### config.mk
export PLATFORM = ihp-sg13g2
export DESIGN_NAME = zl_ts_null_inserter
export DESIGN_NICKNAME = d
export VERILOG_FILES = /design/src/rtl/zl_ts_pkg.sv /design/src/rtl/zl_ts_null_inserter.sv
export SDC_FILE = /design/constraint.sdc
export NUM_CORES = 1
export LEC_CHECK = 0
export ABC_AREA = 1
export BUFFER_PORTS_ARGS = -buffer_cell sg13g2_buf_2
export CORE_MARGIN = 24
export CORE_UTILIZATION = 58
export CTS_CLUSTER_SIZE = 4
export DETAILED_ROUTE_END_ITERATION = 10
export GPL_TIMING_DRIVEN = 0
export PLACE_DENSITY = 0.95
export SYNTH_ARGS = -nofsm -noshare
export SYNTH_HDL_FRONTEND = slang
export SYNTH_SLANG_ARGS = --single-unit
### constraint.sdc
create_clock -name clk -period 4.6 [get_ports clk]
set_clock_uncertainty 0.2 [all_clocks]
set_input_delay 0.23 -clock clk [delete_from_list [all_inputs] [get_ports clk]]
set_output_delay 0.23 -clock clk [all_outputs]
set_load 0.03 [all_outputs]
### src/rtl/zl_ts_pkg.sv
// rtl/zl_ts_pkg.sv - shared constants, state encoding and null-packet byte table for the TS null inserter
package zl_ts_pkg;

    localparam int          TS_PKT_LEN     = 188;
    localparam logic [7:0]  TS_SYNC        = 8'h47;
    localparam logic [7:0]  TS_NULL_PID_HI = 8'h1F;
    localparam logic [7:0]  TS_NULL_PID_LO = 8'hFF;
    localparam logic [7:0]  TS_NULL_FLAGS  = 8'h10;
    localparam logic [7:0]  TS_NULL_FILL   = 8'hFF;

    typedef enum logic [1:0] {
        ST_DECIDE = 2'd0,
        ST_PASS   = 2'd1,
        ST_NULL   = 2'd2
    } ts_state_e;

    // Byte at index cnt of a null packet: sync, PID 0x1FFF, payload-only flags, then fill.
    function automatic logic [7:0] ts_null_byte(input logic [7:0] cnt);
        logic [7:0] b;
        case (cnt)
            8'd0:    b = TS_SYNC;
            8'd1:    b = TS_NULL_PID_HI;
            8'd2:    b = TS_NULL_PID_LO;
            8'd3:    b = TS_NULL_FLAGS;
            default: b = TS_NULL_FILL;
        endcase
        return b;
    endfunction

endpackage

### src/rtl/zl_ts_null_inserter.sv
// rtl/zl_ts_null_inserter.sv - drains whole TS packets from a showahead FIFO, filling gaps with null packets
module zl_ts_null_inserter
    import zl_ts_pkg::*;
#(
    parameter int Used_width = 9,
    parameter int Pkt_len    = TS_PKT_LEN
) (
    input  logic                  clk,
    input  logic                  rst,
    input  logic                  fifo_req,
    output logic                  fifo_ack,
    input  logic [7:0]            fifo_data,
    input  logic [Used_width-1:0] fifo_used,
    input  logic                  fifo_full,
    output logic                  out_req,
    input  logic                  out_ack,
    output logic [7:0]            out_data,
    output logic                  out_sop,
    output logic                  out_null,
    output logic [15:0]           null_count,
    output logic [15:0]           drop_count
);

    localparam logic [7:0]            CNT_LAST = 8'(Pkt_len - 1);
    localparam logic [Used_width-1:0] USED_PKT = Used_width'(Pkt_len);

    ts_state_e  state;
    logic [7:0] cnt;

    logic in_pass;
    logic in_null;
    logic in_decide;
    logic have_pkt;
    logic stray_head;
    logic out_xfer;

    assign in_pass    = (state == ST_PASS);
    assign in_null    = (state == ST_NULL);
    assign in_decide  = (state == ST_DECIDE);

    // A full FIFO reports used==0 in a Used_width-bit field, so full counts on its own.
    assign have_pkt   = fifo_full || (fifo_used >= USED_PKT);
    assign stray_head = fifo_req && (fifo_data != TS_SYNC);
    assign out_xfer   = out_req && out_ack;

    // Output mux: PASS forwards the FIFO head, NULL generates bytes, DECIDE is a bubble.
    assign out_req  = in_pass ? fifo_req : in_null;
    assign out_data = in_pass ? fifo_data : (in_null ? ts_null_byte(cnt) : 8'h00);
    assign out_sop  = (in_pass || in_null) && (cnt == 8'd0);
    assign out_null = in_null;
    assign fifo_ack = in_decide ? stray_head : (in_pass && out_ack && fifo_req);

    // Packet-boundary decision, byte counter and statistics counters.
    always_ff @(posedge clk) begin
        if (rst) begin
            state      <= ST_DECIDE;
            cnt        <= 8'd0;
            null_count <= 16'd0;
            drop_count <= 16'd0;
        end else begin
            case (state)
                ST_DECIDE: begin
                    if (stray_head) begin
                        drop_count <= drop_count + 16'd1;
                    end else if (have_pkt) begin
                        state <= ST_PASS;
                        cnt   <= 8'd0;
                    end else begin
                        state      <= ST_NULL;
                        cnt        <= 8'd0;
                        null_count <= null_count + 16'd1;
                    end
                end
                ST_PASS, ST_NULL: begin
                    if (out_xfer) begin
                        if (cnt == CNT_LAST) begin
                            state <= ST_DECIDE;
                            cnt   <= 8'd0;
                        end else begin
                            cnt <= cnt + 8'd1;
                        end
                    end
                end
                default: begin
                    state <= ST_DECIDE;
                    cnt   <= 8'd0;
                end
            endcase
        end
    end

endmodule

==> results of run 1 <==
==> flip-flops by register name, indices dropped and copies added (netlist names) <==
signal,cells
drop_count,16
state,2
null_count,16
cnt,8
==> path summary, 6_finish.rpt <==
check / startpoint / slack, ns / cells after the start / end
setup / recovery: state[1] / 2.80 / 14 / null_count[15]
hold / removal: out_ack / 0.06 / 4 / cnt[0]
setup reg to reg: state[1] / 2.80 / 14 / null_count[15]
hold reg to reg: null_count[8] / 0.12 / 2 / null_count[8]
==> where the power goes <==
part | switching, mW | internal, mW | total (mW)
Clock | 0.0837 | 0.0758 | 0.160
Sequential | 0.00767 | 0.510 | 0.517
Combinational | 0.108 | 0.0501 | 0.158
==> critical path, delay by kind of cell, from the launching register on <==
kind	cells	cell delay [ns]
buf+inv	3	0.19
flops	1	0.22
simple gates	11	1.06
==> metal layers <==
metal	wire length, um	global-route usage [%]	vias up
Metal3	3840	11.0	37
Metal4	182	0.0525	5
Metal1	-	-	1163
Metal2	4270	16.2	946
Metal5	48	0	-
==> final cells by class <==
type                            count  share of cell area, %
Timing Repair Buffer               66                   11.6
Buffer                              5                  0.737
Clock inverter                      6                  0.632
Multi-Input combinational cell    195                   33.3
Tie cell                           42                   5.90
Inverter                           51                   5.48
Sequential cell                    42                   39.8
Clock buffer                        9                   2.53
==> cell usage after synthesis (all sizes together) <==
master | number | area (um2)
nand2 | 40 | 319
and2 | 2 | 18.1
nor3 | 45 | 452
nand4 | 6 | 65.3
nor4 | 3 | 32.7
o21ai | 10 | 90.7
xnor2 | 2 | 29.0
tiehi | 1 | 7.26
or2 | 1 | 9.07
nand2b | 5 | 45.4
nand3 | 5 | 45.4
dfrbpq | 42 | 2060
inv | 51 | 283
buf | 5 | 38.1
nor2 | 55 | 403
and3 | 1 | 12.7
a21oi | 8 | 72.6
nor2b | 9 | 88.9
a21o | 3 | 38.1
==> kinds of logic after synthesis <==
family                    after synthesis  share of synthesized area, %
and+or+nand+nor                       172                          36.3
buffers and inverters                  56                          7.82
DFF                                    42                          50.1
AOI/OAI and AO/OA                      21                          4.90
xor gates and xnor gates                2                         0.707
other                                   1                         0.177
==> what timing repair did <==
| item | in CTS | in global routing |
|---|---|---|
| endpoints found under the setup margin | 0 | 0 |
| hold buffers | 1 | 0 |
| hold endpoints to repair | 1 | 0 |
==> metrics.md, run 1 <==
| Metric | Value |
|---|---|
| Status | complete, no violations |
| Die Y | roughly 130 um |
| Crit path largest cell delay | between 0.2 and 0.25 ns |
| Die width | 132 um |
| Warnings from Yosys | 1 |
| Gpl congestion | a little over 0.6 |
| Fin crit period | approximately 1.8 ns |
| Max-capacitance violation count | 0 |
| N_taps | 0 |
| Post-Syn Area per Cell | around 14 um2 |
| Diode count | 0 |
| Worst-skew pair later-pin latency | about 0.22 ns |
| Routed vias/inst | ~5.2 |
| Sequential-to-total area share from yosys stat | 50.1% |
| Maximum VDD drop | ~980 uV |
| Final Core Density | roughly 78% |
| Worst-path clk slew | 0.05 ns |
| Maximum fanout along the worst path | 6 |
| WL final | about 8.3 mm |
| CP required | about 4.5 ns |
| Setup TNS | 0 ns |
| Fmax achieved | around 560 MHz |
| Worst Path Arrival | approximately 1.7 ns |
| # setup viols final | 0 |
| Max-fanout violation count | 0 |
| Final Max Tran Viols | 0 |
| Kind of critical path | reg -> reg |
| DP Area | around 0.005 mm2 |
| ANT nets after route | 0 |
| Post_cts resized | 0 |
| CTS tree | built |
| Total number of vias | 2151 |
| Critical Path End Type | register |
| FF+latch area | 0.00206 mm2 |
| 1st-pass router iterations | 4 |
| Total Power | roughly 0.84 mW |
| Commonest non-fill, non-tap cells in the layout | buf_2 (63), inv_1 (54), nor2_1 (54) |
| Critical path cell sequence | inv_2 > nand2_2 > inv_2 > nor2_1 > inv_1 > nand2_2 > nand2_2 > nor2_2 > nand4_1 > nor3_2 > nand2_2 > nand2b_1 > nand2_1 > nor2_1 |
| Syn Inst Count | ~290 |
| Final worst setup slack | between 2 and 3 ns |
| CP startpoint kind | register |
| GRT overflow | 0 |
| Post-DP HPWL | about 7.0 mm |
| Detailed-route wire length per cell | 20.0 um |
| Row cnt | 21 |
| Hold WS | ~0.058 ns |
| Worst path most repeated cell | nand2_2 |
| Initial Util | roughly 60% |
| Die area | approximately 0.017 mm2 |
| Period Utilization, post-route | between 30% and 40% |
| Slowest cell on the critical path | dfrbpq_1 |
| Final hold vios | 0 |
| Power per Cell Area | ~160 mW/mm2 |
| Initial antenna violation count | 0 |
| Number of global-route vias before repair | roughly 2200 |
| Clock root buffer | buf_4 |
| Most common cell after layout, fill and taps aside | buf_2 |
| RSZ-0062 raised after global routing | false |
| Placed Instances | 400 |
| DRC errors left | 0 |
| GRT Overall Usage | 6.67% |
| Nets | 434 |
| Worst min-delay path class | in -> reg |
| Initial DRC count | ~150 |
| CTS buffer count | 9 |
| Clock tree sinks | 42 |
| First-pass GRT wire length | around 13 mm |
| Area of the multi-input gates | 0.00172 mm2 |
| Synth unique cells | 25 |
| Core Box Area | between 0.006 and 0.007 mm2 |
| Worst rel slew slack | around 90% |
| LEAKAGE | 119 nW |
| Number of top-level pins | 66 |
| Largest net degree at the start of global routing | 9 |
| Maximum root-to-sink buffer count | 2 |
| Filler cell count | around 300 |
| Worst-Margin Slew | 0.202 ns |
| Pre-CTS setup slack | approximately 2.8 ns |
| Seq cells post-synth | 42 |
| Share of layout cells above drive strength 1 | 22.1% |
| Mapped Area | 0.00411 mm2 |
| H-tree depth | 3 |
| Post-CTS setup buffers | 0 |
| # port buffers | 62 |
| Fin area | 0.00517 mm2 |
| Final cell count without fillers | around 420 |
| Area Growth Syn to Fin | 25.8% |
Power figures use the tool's default switching activity.
==> run 2, diff against run 1 <==
--- a/config.mk
+++ b/config.mk
@@ -8,11 +8,11 @@
 export ABC_AREA = 1
 export BUFFER_PORTS_ARGS = -buffer_cell sg13g2_buf_2
 export CORE_MARGIN = 24
-export CORE_UTILIZATION = 58
+export CORE_UTILIZATION = 53
 export CTS_CLUSTER_SIZE = 4
 export DETAILED_ROUTE_END_ITERATION = 10
 export GPL_TIMING_DRIVEN = 0
-export PLACE_DENSITY = 0.95
+export PLACE_DENSITY = 0.88
 export SYNTH_ARGS = -nofsm -noshare
 export SYNTH_HDL_FRONTEND = slang
 export SYNTH_SLANG_ARGS = --single-unit
==> constraint.sdc (replaced) <==
create_clock -name clk -period 1.8 [get_ports clk]
set_clock_uncertainty 0.2 [all_clocks]
set_input_delay 0.09 -clock clk [delete_from_list [all_inputs] [get_ports clk]]
set_output_delay 0.09 -clock clk [all_outputs]
set_load 0.03 [all_outputs]
==> run 2 against run 1 <==
Net effect:
- fmax rose by 3.1%
- power rose to 2.6 times the previous value
- via count rose by 6.5%
- clock-buffer cell count did not move
- critical path type unchanged
- first-iteration DRC count rose by 4.8%
- non-clock buffer count rose by 26
- global-route usage rose by 0.072 points
- sequential power rose to 2.6 times the previous value
==> metrics.md, run 2 (synthesized netlist as in run 1, its figures left out) <==
| Metric | Value |
|---|---|
| Status | complete, no violations |
| Slowest cell on the critical path | nand4_1 |
| Worst Path Arrival | 1.66 ns |
| GRT overflow | 0 |
| Initial antenna violation count | 0 |
| GRT Overall Usage | around 6.7% |
| Area Growth Syn to Fin | 31.9% |
| Fmax achieved | 573 MHz |
| Share of layout cells above drive strength 1 | 24.7% |
| # setup viols final | 0 |
| Max-capacitance violation count | 0 |
| Total Power | between 2 and 2.5 mW |
| Hold_sp | fifo_used[7] |
| Diode count | 0 |
| 1st-pass router iterations | 4 |
| Largest net degree at the start of global routing | 9 |
| Die width | between 100 and 150 um |
| WL final | 9.09 mm |
| Clock tree sinks | 42 |
| Critical Path Start | drop_count[1] |
| Crit path largest cell delay | 0.22 ns |
| DRC errors left | 0 |
| Maximum root-to-sink buffer count | 2 |
| Most common cell after layout, fill and taps aside | buf_2 |
| Nets | 460 |
| First-pass GRT wire length | between 10 and 15 mm |
| Total number of vias | approximately 2300 |
| Initial Util | between 50% and 60% |
| Worst-Margin Slew | around 0.21 ns |
| Max-fanout violation count | 0 |
| Routed vias/inst | about 5.2 |
| # port buffers | slightly above 60 |
| Worst rel slew slack | about nine tenths |
| Core Box Area | approximately 0.0073 mm2 |
| Worst-path clk slew | roughly 0.040 ns |
| Worst Reg2Reg Path Length in Cells | 9 |
| R2r setup slk | 0.05 ns |
| Final hold vios | 0 |
| CTS buffer count | 9 |
| Pre-CTS setup slack | between 0.0015 and 0.002 ns |
| CP required | 1.72 ns |
| Initial DRC count | 152 |
| Commonest non-fill, non-tap cells in the layout | buf_2 (65), inv_1 (54), nor2_1 (49) |
| Final Max Tran Viols | 0 |
| LEAKAGE | about 140 nW |
| ANT nets after route | 0 |
| Biggest regs | drop_count: 16 flops, null_count: 16 flops, cnt: 8 flops |
| Post-DP HPWL | 7.34 mm |
| WHS Path Cells | 6 |
| Final worst setup slack | roughly 0.054 ns |
| DP Area | approximately 0.005 mm2 |
| N_taps | 0 |
| Period Utilization, post-route | 97.0% |
| Fin crit period | ~1.7 ns |
| Worst min-delay path class | in -> reg |
| Clock root buffer | buf_4 |
| Critical path cell sequence | nand2_2 > nor2b_2 > nand4_1 > nor3_2 > nand4_1 > nor3_2 > nand3_1 > buf_1 > nor2b_1 |
| Maximum fanout along the worst path | 4 |
| Row cnt | 22 |
| Critical Path End Type | register |
| Die area | 0.0185 mm2 |
| Die Y | roughly 140 um |
| Number of global-route vias before repair | 2189 |
| Kind of critical path | reg -> reg |
| Fin area | 0.00542 mm2 |
| Setup TNS | 0 ns |
| FF-to-FF Start | drop_count[1] |
| CP startpoint kind | register |
| CTS tree | built |
| Maximum VDD drop | between 2000 and 3000 uV |
| Detailed-route wire length per cell | roughly 20 um |
| Gpl congestion | about 0.57 |
| H-tree depth | 3 |
| Power per Cell Area | 404 mW/mm2 |
| Number of top-level pins | 66 |
| Worst-skew pair later-pin latency | roughly 0.23 ns |
==> run 2: critical path: cells and delay by family, from the launching register on <==
| kind | cells | cell delay (ns) |
|---|---|---|
| AND/OR/NAND/NOR | 8 | 1.14 |
| flip-flops | 1 | 0.20 |
| buffers and inverters | 1 | 0.10 |
==> run 2: worst paths after layout <==
path	to
max	drop_count[14]
min reg2reg	drop_count[13]
max reg2reg	drop_count[14]
min	state[0]
==> run 2: area by class of cell <==
class | count | area (um2)
Buffer | 5 | 38.1
Clock buffer | 9 | 131
Clock inverter | 6 | 32.7
Fill cell | 349 | 1890
Inverter | 51 | 283
Multi-Input combinational cell | 195 | 1760
Sequential cell | 42 | 2060
Tie cell | 42 | 305
Timing Repair Buffer | 92 | 809
==> run 2: metrics by stage <==
stage          std cells  hold WS [ns]  utilization [%]
6_report             442        0.0406             74.2
3_5_place_dp         400        0.0721             68.3
4_1_cts              419        0.0154             71.3
2_1_floorplan        335        0.0505                -
5_1_grt              442        0.0485             74.2
3_3_place_gp         397        0.0634             68.0
==> run 2: power by group <==
part | switching, mW | internal, mW
Sequential | 0.0215 | 1.31
Clock | 0.217 | 0.194
Combinational | 0.289 | 0.162
Total | 0.527 | 1.66
==> run 2: what timing repair did <==
action | 4_1_cts | 5_1_grt
cloned | 0 | 0
setup buffers | 2 | 23
hold buffers | 2 | 0
setup endpoints to repair | 2 | 16
endpoints found under the hold margin | 11 | 0
resized for setup | 1 | 14
pin swaps | 3 | 10
==> run 2: metal layers <==
| metal | wire length, um | share of wire, % | up-vias | GRT usage (%) |
|---|---|---|---|---|
| Metal5 | 0 | 0 | - | 0 |
| Metal1 | - | - | 1218 | - |
| Metal2 | 4740 | 52 | 1000 | 17.2 |
| Metal3 | 3970 | 44 | 72 | 10.5 |
| Metal4 | 370 | 4.1 | 0 | 0 |
==> run 3, diff against run 2 <==
--- a/config.mk
+++ b/config.mk
@@ -8,11 +8,11 @@
 export ABC_AREA = 1
 export BUFFER_PORTS_ARGS = -buffer_cell sg13g2_buf_2
 export CORE_MARGIN = 24
-export CORE_UTILIZATION = 53
+export CORE_UTILIZATION = 48
 export CTS_CLUSTER_SIZE = 4
 export DETAILED_ROUTE_END_ITERATION = 10
 export GPL_TIMING_DRIVEN = 0
-export PLACE_DENSITY = 0.88
+export PLACE_DENSITY = 0.84
 export SYNTH_ARGS = -nofsm -noshare
 export SYNTH_HDL_FRONTEND = slang
 export SYNTH_SLANG_ARGS = --single-unit
==> constraint.sdc (replaced) <==
create_clock -name clk -period 1.6 [get_ports clk]
set_clock_uncertainty 0.2 [all_clocks]
set_input_delay 0.08 -clock clk [delete_from_list [all_inputs] [get_ports clk]]
set_output_delay 0.08 -clock clk [all_outputs]
set_load 0.03 [all_outputs]
==> run 3 against run 2 <==
Net effect:
- the run now ends with negative setup slack unresolved
- combinational power rose by 35%
- via count is 7.4% higher
- sequential power rose by 12%
- largest cell class unchanged
==> metrics.md, run 3 (synthesized netlist as in run 1, its figures left out) <==
| Metric | Value |
|---|---|
| Maximum VDD drop | about 11000 uV |
| GRT Overall Usage | between 6 and 7% |
| Worst Path Arrival | about 1.6 ns |
| Detailed-route wire length per cell | 21.3 um |
| DRC errors left | 0 |
| Filler cell count | roughly 370 |
| Crit path largest cell delay | between 0.2 and 0.25 ns |
| N_taps | 0 |
| CP required | roughly 1.5 ns |
| Initial DRC count | around 140 |
| 1st-pass router iterations | 4 |
| Total Power | between 2 and 3 mW |
| Setup TNS | -1.06 ns |
| CTS buffer count | 9 |
| Fin crit period | between 1.5 and 2 ns |
| Maximum root-to-sink buffer count | 2 |
| WL final | 10.1 mm |
| Core Box Area | between 0.008 and 0.009 mm2 |
| Diode count | 0 |
| Fin area | just under 0.006 mm2 |
| Largest net degree at the start of global routing | 9 |
| Kind of critical path | reg -> reg |
| Max-fanout violation count | 0 |
| GRT overflow | 0 |
| Maximum fanout along the worst path | 5 |
| Final Max Tran Viols | 0 |
| Final worst setup slack | -0.134 ns |
| # port buffers | a little over 60 |
| DP Area | ~0.0050 mm2 |
| Period Utilization, post-route | 108% |
| LEAKAGE | ~160 nW |
| Routed vias/inst | 5.18 |
| Worst rel slew slack | around 90% |
| Critical Path End Type | register |
| Clock root buffer | buf_4 |
| Number of top-level pins | 66 |
| ANT nets after route | 0 |
| Clock tree sinks | 42 |
| Fmax achieved | a little under 600 MHz |
| # setup viols final | 17 |
| First-pass GRT wire length | 14.2 mm |
| Most common cell after layout, fill and taps aside | buf_2 |
| Number of global-route vias before repair | roughly 2300 |
| Gpl congestion | a little under 0.6 |
| Metal2 Wirelength | around 5.4 mm |
| Worst-path clk slew | 0.04 ns |
| Status | finished with violations |
| Row cnt | 23 |
| RSZ-0062 raised after global routing | true |
| CP startpoint kind | register |
| Worst min-delay path class | in -> reg |
| DR top layer | Metal5 |
| H-tree depth | 3 |
| Worst-Margin Slew | between 0.2 and 0.25 ns |
| DR WL Metal4 | 522 um |
| Die Y | 141 um |
| Area Growth Syn to Fin | 44.4% |
| Nets | roughly 500 |
| Metal3 wire length | approximately 4.2 mm |
| Worst path top cell family by delay | simple AND/OR/NAND/NOR gates |
| Max-capacitance violation count | 0 |
| Total number of vias | 2460 |
| Biggest regs | drop_count: 16 flops, null_count: 16 flops, cnt: 8 flops |
| Violated checks | negative setup slack |
| CTS tree | built |
| Buf+Inv Stages, Crit Path | 2 |
| Commonest non-fill, non-tap cells in the layout | buf_2 (72), buf_1 (50), inv_1 (48) |
| Die area | around 0.020 mm2 |
| Slowest cell on the critical path | dfrbpq_2 |
| Hold WS | 0.0347 ns |
| Post-DP HPWL | 7.00 mm |
| Final Core Density | around 74% |
| Worst-skew pair later-pin latency | between 0.2 and 0.25 ns |
| Die width | about 140 um |
| Power per Cell Area | around 430 mW/mm2 |
| Critical path cell sequence | inv_2 > nand2_2 > o21ai_1 > nand2_2 > nand2_2 > nand2_2 > nor2_2 > buf_2 > nand2_2 > nor3_2 > nand2_2 > nor2b_2 > nor2_2 > nor3_2 |
| Share of layout cells above drive strength 1 | between 30 and 40% |
| Worst path most repeated cell | nand2_2 |
| Final hold vios | 0 |
| Initial Util | 51.3% |
| Initial antenna violation count | 0 |
[run 3: area by class of cell]
class | count | area, um2 | area share, %
Sequential cell | 42 | 2070 | 34.9
Multi-Input combinational cell | 195 | 1940 | 32.7
Timing Repair Buffer | 125 | 1120 | 18.8
Tie cell | 42 | 305 | 5.14
Inverter | 51 | 294 | 4.96
Clock buffer | 9 | 131 | 2.20
Buffer | 5 | 43.5 | 0.734
Clock inverter | 6 | 32.7 | 0.551
[run 3: metrics by stage]
step / worst slack (ns) / cells
2_1_floorplan: -0.152 / 335
3_3_place_gp: -0.143 / 397
3_5_place_dp: -0.198 / 400
4_1_cts: -0.0494 / 460
5_1_grt: -0.223 / 475
6_report: -0.134 / 475
[run 3: path summary, 6_finish.rpt]
check / from / end / slack (ns) / depth (start not counted)
setup / recovery: state[1] / null_count[11] / -0.13 / 14
hold / removal: fifo_used[7] / state[0] / 0.03 / 6
setup reg to reg: state[1] / null_count[11] / -0.13 / 14
hold reg to reg: cnt[2] / cnt[2] / 0.12 / 2
[run 3: power by group]
group | total (mW) | switching (mW) | internal, mW
Sequential | 1.49 | 0.0237 | 1.47
Combinational | 0.611 | 0.373 | 0.237
Clock | 0.458 | 0.240 | 0.218
Total | 2.56 | 0.637 | 1.93
[run 3: timing repair]
item                                    4_1_cts  5_1_grt
endpoints found under the setup margin       19       31
pin swaps                                    12       28
hold buffers                                  5        0
endpoints found under the hold margin        11        0
resized for setup                            11       53
setup buffers                                41       26
[run 3: worst reg2reg max path, stage delays in order, from the launching register on]
cell	delay (ns)
dfrbpq_2	0.21
inv_2	0.03
nand2_2	0.06
o21ai_1	0.15
nand2_2	0.08
nand2_2	0.04
nand2_2	0.05
nor2_2	0.11
buf_2	0.11
nand2_2	0.09
nor3_2	0.16
nand2_2	0.10
nor2b_2	0.09
nor2_2	0.05
nor3_2	0.08
[run 3: per-layer routing]
metal   global-route usage (%)  vias up
Metal1                       -     1283
Metal2                    16.2     1088
Metal3                    10.2       83
Metal4                   0.399        6
Metal5                       0        -
